**src/rtl/pipe_reg_pkg.sv**
```systemverilog
// Shared types and constants for the elastic pipeline stage register.
// Bundle bit positions match the decode unit's packing.
package pipe_reg_pkg;

  typedef enum logic [1:0] {
    EMPTY = 2'd0,
    ONE   = 2'd1,
    FULL  = 2'd2
  } preg_state_e;

  localparam int PREG_WIDTH = 103;
  localparam int PREG_CNT_W = 8;

  localparam int B_REGWRITE = 102;
  localparam int B_MEMTOREG = 101;
  localparam int B_MEMWRITE = 100;
  localparam int B_ALUCTL_HI = 99;
  localparam int B_ALUCTL_LO = 97;
  localparam int B_ALUSRC = 96;
  localparam int B_REGDST = 95;
  localparam int B_OP1_HI = 94;
  localparam int B_OP1_LO = 63;
  localparam int B_OP2_HI = 62;
  localparam int B_OP2_LO = 31;
  localparam int B_RS_HI = 30;
  localparam int B_RS_LO = 26;
  localparam int B_RT_HI = 25;
  localparam int B_RT_LO = 21;
  localparam int B_RD_HI = 20;
  localparam int B_RD_LO = 16;
  localparam int B_IMM_HI = 15;
  localparam int B_IMM_LO = 0;

endpackage

```
**src/rtl/pipe_stage_reg_sat_counter.sv**
```systemverilog
// Saturating up-counter with synchronous clear.
// Clear takes priority over increment.
module sat_counter #(
  parameter int W = 8
) (
  input  logic         clk,
  input  logic         rst_n,
  input  logic         clr,
  input  logic         inc,
  output logic [W-1:0] cnt
);

  logic [W-1:0] cnt_q, cnt_d;

  always_comb begin
    cnt_d = cnt_q;
    if (clr) begin
      cnt_d = '0;
    end else if (inc && (cnt_q != {W{1'b1}})) begin
      cnt_d = cnt_q + 1'b1;
    end
  end

  always_ff @(posedge clk or negedge rst_n) begin
    if (!rst_n) begin
      cnt_q <= '0;
    end else begin
      cnt_q <= cnt_d;
    end
  end

  assign cnt = cnt_q;

endmodule

```
**src/rtl/pipe_stage_reg.sv**
```systemverilog
// Elastic pipeline register: main + skid entry, flush, stall counter.
// Handshake outputs decode from state only.
module pipe_stage_reg
  import pipe_reg_pkg::*;
#(
  parameter int               WIDTH     = PREG_WIDTH,
  parameter logic [WIDTH-1:0] CLR_VALUE = '0,
  parameter int               CNT_W     = PREG_CNT_W
) (
  input  logic             CLK_PReg,
  input  logic             RST_PReg,
  input  logic             CLR_PReg,
  input  logic             ValidIn,
  output logic             ReadyIn,
  input  logic [WIDTH-1:0] DataIn,
  output logic             ValidOut,
  input  logic             ReadyOut,
  output logic [WIDTH-1:0] DataOut,
  output logic [CNT_W-1:0] StallCnt,
  input  logic             CntClr
);

  preg_state_e      state_q, state_d;
  logic [WIDTH-1:0] main_q, main_d;
  logic [WIDTH-1:0] skid_q, skid_d;
  logic             in_fire, out_fire;

  assign ValidOut = (state_q != EMPTY);
  assign ReadyIn  = (state_q != FULL);
  assign DataOut  = main_q;
  assign in_fire  = ValidIn & ReadyIn;
  assign out_fire = ValidOut & ReadyOut;

  always_comb begin
    state_d = state_q;
    main_d  = main_q;
    skid_d  = skid_q;
    if (CLR_PReg) begin
      state_d = EMPTY;
      main_d  = CLR_VALUE;
      skid_d  = CLR_VALUE;
    end else begin
      unique case (state_q)
        EMPTY: begin
          if (in_fire) begin
            state_d = ONE;
            main_d  = DataIn;
          end
        end
        ONE: begin
          if (in_fire && out_fire) begin
            main_d = DataIn;
          end else if (in_fire) begin
            state_d = FULL;
            skid_d  = DataIn;
          end else if (out_fire) begin
            state_d = EMPTY;
            main_d  = CLR_VALUE;
          end
        end
        FULL: begin
          if (out_fire) begin
            state_d = ONE;
            main_d  = skid_q;
            skid_d  = CLR_VALUE;
          end
        end
        default: begin
          state_d = EMPTY;
          main_d  = CLR_VALUE;
          skid_d  = CLR_VALUE;
        end
      endcase
    end
  end

  always_ff @(posedge CLK_PReg or negedge RST_PReg) begin
    if (!RST_PReg) begin
      state_q <= EMPTY;
      main_q  <= CLR_VALUE;
      skid_q  <= CLR_VALUE;
    end else begin
      state_q <= state_d;
      main_q  <= main_d;
      skid_q  <= skid_d;
    end
  end

  sat_counter #(
    .W(CNT_W)
  ) u_stall_cnt (
    .clk  (CLK_PReg),
    .rst_n(RST_PReg),
    .clr  (CntClr),
    .inc  (ValidOut & ~ReadyOut),
    .cnt  (StallCnt)
  );

endmodule
```
**config.mk**
```make
export PLATFORM = asap7
export DESIGN_NAME = pipe_stage_reg
export DESIGN_NICKNAME = d
export VERILOG_FILES = /design/src/rtl/pipe_reg_pkg.sv /design/src/rtl/pipe_stage_reg_sat_counter.sv /design/src/rtl/pipe_stage_reg.sv
export SDC_FILE = /design/constraint.sdc
export NUM_CORES = 1
export LEC_CHECK = 0
export BUFFER_PORTS_ARGS = -buffer_cell BUFx3_ASAP7_75t_R
export CAP_MARGIN = 20
export CELL_PAD_IN_SITES_DETAIL_PLACEMENT = 1
export CELL_PAD_IN_SITES_GLOBAL_PLACEMENT = 2
export CORE_MARGIN = 2.5
export CORE_UTILIZATION = 25
export CORNER = TC
export CTS_CLUSTER_DIAMETER = 25
export CTS_CLUSTER_SIZE = 40
export DETAILED_ROUTE_END_ITERATION = 6
export PLACE_DENSITY = 0.65
export REMOVE_ABC_BUFFERS = 1
export SLEW_MARGIN = 30
export SYNTH_ARGS = -nofsm -noshare
export SYNTH_HDL_FRONTEND = slang
export SYNTH_SLANG_ARGS = --single-unit
```
**constraint.sdc**
```tcl
# times in ps, capacitances in fF
create_clock -name CLK_PReg -period 490 [get_ports CLK_PReg]
set_input_delay 98 -clock CLK_PReg [delete_from_list [all_inputs] [get_ports CLK_PReg]]
set_output_delay 98 -clock CLK_PReg [all_outputs]
set_load 1 [all_outputs]
```
==> impl_metrics.ini, run 1 <==
[power_and_ir_drop]
power.density_nw_per_um2 = 4820
swShare_pct = 34.9
power.total_w = 0.000841
internal_power_w = 0.000548
combPwrFrac_pct = 23.6
switching_power_w = 0.000294
leakage_nw = 111
p_seq_share_pct = 42.3
pwr-share-clk_pct = 34.1
vdd_ir_drop_max_v = 0.00247

[critical_path]
rr_worst_depth = 4
crit_slowest_cell = DFFASRHQNx1
cp_top_family = buffers and inverters
crit_required_ps = 392
r2r_slack_ps = 118
reg2reg_from = state_q[0]
critical_path.max_stage_delay_ps = 82
path_common_cell = BUFx3
setup.worst_path.start_class = register
cp.arrival_ps = 297
path_max_fanout = 56
critPathCaptureType = primary output
r2r_end = DataOut[21]
critPathKind = register to primary output
cp_num_buf_inv = 2
cp_cell_sequence = BUFx3, NAND2x1, BUFx3

[floorplan]
dieArea_um2 = 831
io_pins = 222
fp.dieW_um = 28.8
die_h_um = 28.8
num_rows = 87
coreArea_um2 = 558
start_util_pct = 25.4

[sta]
clock_skew_ps = 8.66
tightest_slew_ps = 216
fmax_mhz = 2530
period_minus_slack_ps = 395
setup-tns-final_ps = 0
slew_viol_final = 0
hold_violations = 0
rsz0062_at_grt = false
timing.hold.ws_ps = 9.73
finalSetupViolations = 0
relSlewSlack_pct = 32.4
timing.final.crit_share_pct = 80.6
worst_slack_ps = 95.1

[global_routing]
grt_usage_pct = 6.19
grt_overflow = 0
grt_max_degree = 104
grt_pass1_vias = 9929
grt_pass1_wl_um = 6500

[placement]
dp_hpwl_um = 2860
place_congestion = 0.525
portBuffers = 221
pre_cts_ws_ps = 128

[routing]
via_per_inst = 7.70
detail-route-antenna-nets = 0
num_vias = 11100
drt_first_pass_iters = 4
routed_wire_length_per_instance_um = 3.10
drt-total-wl_um = 4460
drt_iter0_markers = 377
drc_errors = 0

[synthesis]
synth_area_leaders = DFFASRHQNx1, AO32x1, AO22x1
synth_top_area_cell = DFFASRHQNx1
ys_warn_count = 1
netlist_area_um2 = 142
yosysUniqueCellTypes = 26
yosysSeqAreaShare_pct = 57.7
synth_top_area_share_pct = 57.7
synthCells = 889
syn_avg_cell_area_um2 = 0.160
ys_ff_latch = 216

[flow_run]
cap_violations = 0

[finish]
area_growth_pct = 22.9
final_common_cell = BUFx3
drive_above_1_share_pct = 21.3
n_antenna_cell = 0
final_nets = 1374
mostFrequentLayoutCells = BUFx3, INVx1, DFFASRHQNx1, TIEHIx1, AO32x1

[clocking]
cts_hold_buf = 0
cts.reportedPaths.clkPinSlew_ps = 27
htree_num_levels = 1
clk_latency_ps = 82
post-cts-setup-buffers = 0
clock_sink_count = 216
cts-buffers-inserted = 9
cts_resized = 0
clockBufferDepth = 3
cts_tree = done
cts_root_buf = BUFx8

[run_status]
status = complete, no violations

[hold_path]
hold_path.class = input port to asynchronous set/reset pin
[power by group through the flow]
stage / registers [W] / logic (W) / clock network, W
CTS: 0.000357 / 0.000197 / 0.000297
finish: 0.000356 / 0.000199 / 0.000287
detailed placement: 0.000367 / 0.000196 / 0
floorplan: 0.000367 / 0.0000995 / 0
global route: 0.000357 / 0.000212 / 0.000309
global placement: 0.000367 / 0.000196 / 0
[metrics by stage]
stage | std cells | cell area, um^2 | util [%]
2_1_floorplan | 1010 | 144 | -
3_3_place_gp | 1425 | 170 | 30.5
3_5_place_dp | 1425 | 170 | 30.5
4_1_cts | 1435 | 173 | 31.1
5_1_grt | 1438 | 174 | 31.3
6_report | 1438 | 174 | 31.3
[layout make-up]
class / count / area, um^2
Clock buffer: 9 / 2.45
Clock inverter: 1 / 0.554
Fill cell: 2958 / 384
Inverter: 221 / 9.72
Multi-Input combinational cell: 357 / 42.6
Sequential cell: 216 / 81.9
Tap cell: 174 / 5.07
Tie cell: 216 / 9.45
Timing Repair Buffer: 244 / 22.8
[flip-flops by register name (all words and copies together), names as in the netlist]
| signal | flops |
|---|---|
| DataOut | 103 |
| skid_q | 103 |
| state_q | 2 |
| u_stall_cnt.cnt | 8 |
[cells in the mapped netlist (all sizes together)]
master,instances
AND2,4
AND3,2
AO21,7
AO211,1
AO22,103
AO32,206
AOI21,7
BUF,94
DFFASRHQN,216
INV,221
NAND2,4
NOR2,1
OA21,1
OA211,3
OAI21,7
OR2,2
OR3,5
OR4,3
OR5,1
TIEHI,1
[worst register-to-register path, stage delays in order, from the launching register on]
cell	delay, ps
DFFASRHQNx1	103
AND2x4	55
BUFx6f	97
AO32x1	75
AO32x1	32
[layer usage]
metal / vias to the layer above / global-route usage [%] / wire length, um
M1: 3754 / - / -
M2: 6480 / 14.3 / 1760
M3: 702 / 11.2 / 1940
M4: 128 / 3.10 / 529
M5: 2 / 1.89 / 231
M6: 0 / 0 / 0
M7: - / 0 / 0
[logic make-up after synthesis]
family                 Yosys count  synth area share [%]
and+or+nand+nor                 22                  1.46
AOI/OAI and AO/OA              335                  28.5
other                            1                0.0308
DFF                            216                  57.7
buffers and inverters          315                  12.3
[worst max-delay path by stage]
stage	startpoint	endpoint	depth (start not counted)
detailed placement	ReadyOut	skid_q[12]	6
floorplan	state_q[1]	DataOut[0]	4
global route	state_q[1]	ValidOut	3
global placement	ReadyOut	skid_q[22]	6
CTS	state_q[0]	ReadyIn	3
finish	state_q[1]	ValidOut	3
Note: power is estimated with default switching activity, not from simulation.
==> run 2, diff against run 1 <==
--- a/config.mk
+++ b/config.mk
@@ -15,7 +15,7 @@
 export CTS_CLUSTER_DIAMETER = 25
 export CTS_CLUSTER_SIZE = 40
 export DETAILED_ROUTE_END_ITERATION = 6
-export PLACE_DENSITY = 0.65
+export PLACE_DENSITY = 0.67
 export REMOVE_ABC_BUFFERS = 1
 export SLEW_MARGIN = 30
 export SYNTH_ARGS = -nofsm -noshare
==> constraint.sdc (replaced) <==
# times in ps, capacitances in fF
create_clock -name CLK_PReg -period 340 [get_ports CLK_PReg]
set_input_delay 68 -clock CLK_PReg [delete_from_list [all_inputs] [get_ports CLK_PReg]]
set_output_delay 68 -clock CLK_PReg [all_outputs]
set_load 1 [all_outputs]
==> run 2 against run 1 <==
Via count up 2.4%. Sequential share of layout area down 1.2 points. Flip-flop and latch count unchanged. Hold slack worse by 5.6 ps. Die area unchanged. Design area up 2.6%. Wire length down 1.2%. Critical path depth up 3. Largest power group unchanged.
==> impl_metrics.ini, run 2 (same netlist as run 1, synthesis figures left out) <==
[routing]
drt_first_pass_iters = 6
via_per_inst = 7.54
detail-route-antenna-nets = 0
drt-total-wl_um = 4410
drt_iter0_markers = 330
drc_errors = 0
num_vias = 11300
routed_wire_length_per_instance_um = 2.93

[flow_run]
cap_violations = 0

[clocking]
clk_latency_ps = 81
clock_sink_count = 216
htree_num_levels = 1
cts_tree = done
cts_root_buf = BUFx8
cts-buffers-inserted = 9
clockBufferDepth = 3
cts.reportedPaths.clkPinSlew_ps = 28

[finish]
fin_util_pct = 32.1
mostFrequentLayoutCells = BUFx3, INVx1, DFFASRHQNx1, TIEHIx1, AO32x1
final_common_cell = BUFx3
final_nets = 1440
n_antenna_cell = 0
area_growth_pct = 26.1
nFillCells = 2983
drive_above_1_share_pct = 25.2

[global_routing]
grt_overflow = 0
grt_pass1_wl_um = 6380
grt_pass1_vias = 9991
grt_usage_pct = 6.05
grt_max_degree = 106

[floorplan]
die_h_um = 28.8
dieArea_um2 = 831
fp.dieW_um = 28.8
coreArea_um2 = 558
num_rows = 87
io_pins = 222
start_util_pct = 25.4

[placement]
dp_hpwl_um = 2800
portBuffers = 221
place_congestion = 0.530

[power_and_ir_drop]
power.density_nw_per_um2 = 6830
vdd_ir_drop_max_v = 0.00370
leakage_nw = 115

[critical_path]
r2r_slack_ps = 13
crit_end = DataOut[40]
critical_path.max_stage_delay_ps = 68
cp.depth = 6
path_max_fanout = 60
crit_required_ps = 399
worstSetupStartpoint = state_q[0]
reg2reg_from = state_q[0]
cp_top_family = compound AO/OA/AOI/OAI gates
cp_cell_sequence = BUFx3, AND2x2, AO211x2, AOI21x1, BUFx6f, AO32x1
setup.worst_path.start_class = register
cp_num_buf_inv = 2
critPathKind = register to register
crit_slowest_cell = DFFASRHQNx1
r2r_end = DataOut[40]
rr_worst_depth = 6
cp.arrival_ps = 387
critPathCaptureType = register

[sta]
fmax_mhz = 3050
finalSetupViolations = 0
timing.final.crit_share_pct = 96.3
hold_violations = 0
slew_viol_final = 0
timing.hold.ws_ps = 4.18
relSlewSlack_pct = 36.4
clock_skew_ps = 8.99
rsz0062_at_grt = false
period_minus_slack_ps = 327
tightest_slew_ps = 204

[run_status]
status = complete, no violations

[hold_path]
hold_path.class = input port to register
[run 2: cell types whose count changed in the layout (fill, tap and decap cells not counted), sizes merged]
cell / change
BUF: +66
[run 2: final cells by class]
type	instances	area, um^2	share of cell area [%]
timing repair buffer	310	27.3	15.3
clock inverter	1	0.554	0.309
sequential	216	81.9	45.7
tie	216	9.45	5.28
multi-input combinational	357	42.6	23.8
inverter	221	9.72	5.43
tap	174	5.07	2.83
clock buffer	9	2.45	1.37
[run 2: worst min path at each step]
stage | end | from | depth (start not counted) | slack [ps]
2_1_floorplan | DataOut[0] | RST_PReg | 0 | 47
3_3_place_gp | u_stall_cnt.cnt[6] | u_stall_cnt.cnt[7] | 1 | 62
3_5_place_dp | u_stall_cnt.cnt[6] | u_stall_cnt.cnt[7] | 1 | 64
4_1_cts | skid_q[24] | DataIn[24] | 2 | 0.3
5_1_grt | skid_q[63] | DataIn[63] | 2 | -3
6_report | skid_q[37] | DataIn[37] | 2 | 4
[run 2: timing repair]
item,in CTS,in global routing
setup buffers,1,0
hold buffers,21,42
gates resized for setup,1,0
hold endpoints to repair,36,42
endpoints found under the setup margin,1,0
[run 2: metrics by stage]
step	TNS (ps)	cell area, um^2	cells	setup slack, ps	power, W
floorplan	-76676	144	1010	-447	0.000673
global placement	0	171	1430	39.1	0.000811
detailed placement	0	171	1430	33.8	0.000813
CTS	0	176	1462	6.61	0.00123
global route	0	179	1504	1.98	0.00127
finish	0	179	1504	12.5	0.00122
[run 2: report_power, final]
part / switching [W] / internal [W] / total (W) / leakage (nW)
Sequential: 0.0000109 / 0.000501 / 0.000511 / 31.6
Combinational: 0.000164 / 0.000134 / 0.000297 / 79.4
Clock: 0.000252 / 0.000162 / 0.000414 / 4.30
Total: 0.000426 / 0.000796 / 0.00122 / 115
[run 2: metal layers]
metal	wire length, um	up-vias	global-route usage [%]
M4	471	146	2.70
M5	253	6	2.24
M6	0	0	0
M1	-	3886	-
M3	1910	704	10.9
M7	0	-	0
M2	1780	6593	14.0
==> run 3, diff against run 2 <==
--- a/config.mk
+++ b/config.mk
@@ -15,7 +15,7 @@
 export CTS_CLUSTER_DIAMETER = 25
 export CTS_CLUSTER_SIZE = 40
 export DETAILED_ROUTE_END_ITERATION = 6
-export PLACE_DENSITY = 0.67
+export PLACE_DENSITY = 0.65
 export REMOVE_ABC_BUFFERS = 1
 export SLEW_MARGIN = 30
 export SYNTH_ARGS = -nofsm -noshare
==> constraint.sdc (replaced) <==
# times in ps, capacitances in fF
create_clock -name CLK_PReg -period 401 [get_ports CLK_PReg]
set_input_delay 80.2 -clock CLK_PReg [delete_from_list [all_inputs] [get_ports CLK_PReg]]
set_output_delay 80.2 -clock CLK_PReg [all_outputs]
set_load 1 [all_outputs]
==> run 3 against run 2 <==
Die area is the same. Cell count shrank 4.1%. Flip-flop and latch count is the same. Via count shrank 2.4%. Register-to-register slack gained 33 ps. Largest cell class unchanged. Non-clock buffer count shrank 62. Count of clock-buffer cells in the layout is the same. Combinational power shrank 19%. Largest power group unchanged.
==> impl_metrics.ini, run 3 (same netlist as run 1, synthesis figures left out) <==
[hold_path]
hold_path.class = input port to register

[power_and_ir_drop]
switching_power_w = 0.000362
swShare_pct = 35.1
leakage_nw = 111
pwr-share-clk_pct = 34.3
p_seq_share_pct = 42.2
power.density_nw_per_um2 = 5890
vdd_ir_drop_max_v = 0.00300
combPwrFrac_pct = 23.5
internal_power_w = 0.000668

[routing]
routed-wl-m4_um = 508
wirelength_m2_um = 1850
routed_wire_length_per_instance_um = 3.09
via_per_inst = 7.67
drt-total-wl_um = 4460
drc_errors = 0
wl_m3_um = 1860
drt_iter0_markers = 403
drt_first_pass_iters = 4
detail-route-antenna-nets = 0
num_vias = 11100

[critical_path]
cp_cell_sequence = AND2x4, INVx1, BUFx3
critPathKind = register to primary output
cp_top_family = flip-flops
setup.worst_path.start_class = register
cp.arrival_ps = 291
critPathCaptureType = primary output
cp_num_buf_inv = 2
crit_slowest_cell = DFFASRHQNx1
critical_path.max_stage_delay_ps = 105
path_max_fanout = 48
crit_required_ps = 321

[placement]
placed_cells = 1429
portBuffers = 221
dp_hpwl_um = 2900
place_congestion = 0.521
pre_cts_ws_ps = 88.0

[sta]
period_minus_slack_ps = 372
relSlewSlack_pct = 29.7
rsz0062_at_grt = false
hold_violations = 0
tightest_slew_ps = 225
worst_slack_ps = 29.5
timing.final.crit_share_pct = 92.6
clock_skew_ps = 10.3
slew_viol_final = 0
finalSetupViolations = 0
fmax_mhz = 2690

[global_routing]
grt_pass1_vias = 9657
grt_max_degree = 104
grt_pass1_wl_um = 6440
grt_usage_pct = 6.20
grt_overflow = 0

[clocking]
clock_sink_count = 216
clk_latency_ps = 83
post-cts-setup-buffers = 0
cts-buffers-inserted = 9
cts.reportedPaths.clkPinSlew_ps = 32
clockBufferDepth = 3
cts_root_buf = BUFx8
htree_num_levels = 1
cts_tree = done

[finish]
fin_util_pct = 31.3
final_common_cell = BUFx3
n_antenna_cell = 0
drive_above_1_share_pct = 21.5
area_growth_pct = 23.2
mostFrequentLayoutCells = BUFx3, INVx1, DFFASRHQNx1, TIEHIx1, AO32x1
nFillCells = 2933
final_cell_count_no_fill = 1442
final_nets = 1378

[floorplan]
dieArea_um2 = 831
die_h_um = 28.8
num_rows = 87
start_util_pct = 25.4
io_pins = 222
fp.dieW_um = 28.8
coreArea_um2 = 558

[run_status]
status = complete, no violations

[flow_run]
cap_violations = 0
## run 3: cell types whose count changed in the layout (fill, tap and decap cells not counted), sizes merged
cell	before	now
BUF	319	257
## run 3: worst register-to-register path, delay by kind of cell (launching register included)
| family | cells | stage delay, ps |
|---|---|---|
| buf+inv | 1 | 55 |
| compound gates | 2 | 139 |
| flops | 1 | 105 |
| simple gates | 1 | 34 |
## run 3: worst paths after layout
check | from | to | slack (ps) | depth (start not counted)
worst max register to register | state_q[0] | DataOut[99] | 46 | 4
worst min register to register | u_stall_cnt.cnt[7] | u_stall_cnt.cnt[6] | 62 | 1
worst max-delay path | state_q[0] | ReadyIn | 29 | 3
worst min-delay path | CLR_PReg | state_q[0] | 8 | 2
min in group asynchronous | RST_PReg | skid_q[7] | 13 | 3
max in group asynchronous | RST_PReg | skid_q[66] | 211 | 6
## run 3: routing by layer
| metal | track usage [%] | vias to the layer above | share of wire (%) |
|---|---|---|---|
| M6 | 0 | 0 | 0 |
| M3 | 10.8 | 682 | 42 |
| M7 | 0 | - | 0 |
| M5 | 2.02 | 2 | 5.2 |
| M1 | - | 3762 | - |
| M4 | 2.94 | 141 | 11 |
| M2 | 14.8 | 6473 | 42 |
## run 3: final cells by class
cell class | instances | area, um^2 | area share [%]
sequential | 216 | 81.9 | 46.8
multi-input combinational | 357 | 42.6 | 24.3
timing repair buffer | 248 | 23.2 | 13.3
inverter | 221 | 9.72 | 5.56
tie | 216 | 9.45 | 5.40
tap | 174 | 5.07 | 2.90
clock buffer | 9 | 2.45 | 1.40
clock inverter | 1 | 0.554 | 0.317
## run 3: power groups by stage
stage / clock [W] / combinational, W / sequential (W)
finish: 0.000354 / 0.000242 / 0.000435
global route: 0.000380 / 0.000257 / 0.000436
CTS: 0.000365 / 0.000245 / 0.000436
detailed placement: 0 / 0.000243 / 0.000448
global placement: 0 / 0.000240 / 0.000448
floorplan: 0 / 0.000122 / 0.000449
## run 3: repair_timing
item	4_1_cts	5_1_grt
hold buffers	3	0
gates resized for setup	0	0
hold endpoints to repair	2	0
## run 3: per-stage QoR
stage	area, um^2	hold WS [ps]	total power (W)	TNS [ps]
6_report	175	7.60	0.00103	0
3_5_place_dp	172	64.1	0.000692	0
5_1_grt	175	3.10	0.00107	0
2_1_floorplan	144	58.9	0.000570	-63404
3_3_place_gp	171	63.0	0.000688	0
4_1_cts	175	4.90	0.00105	0
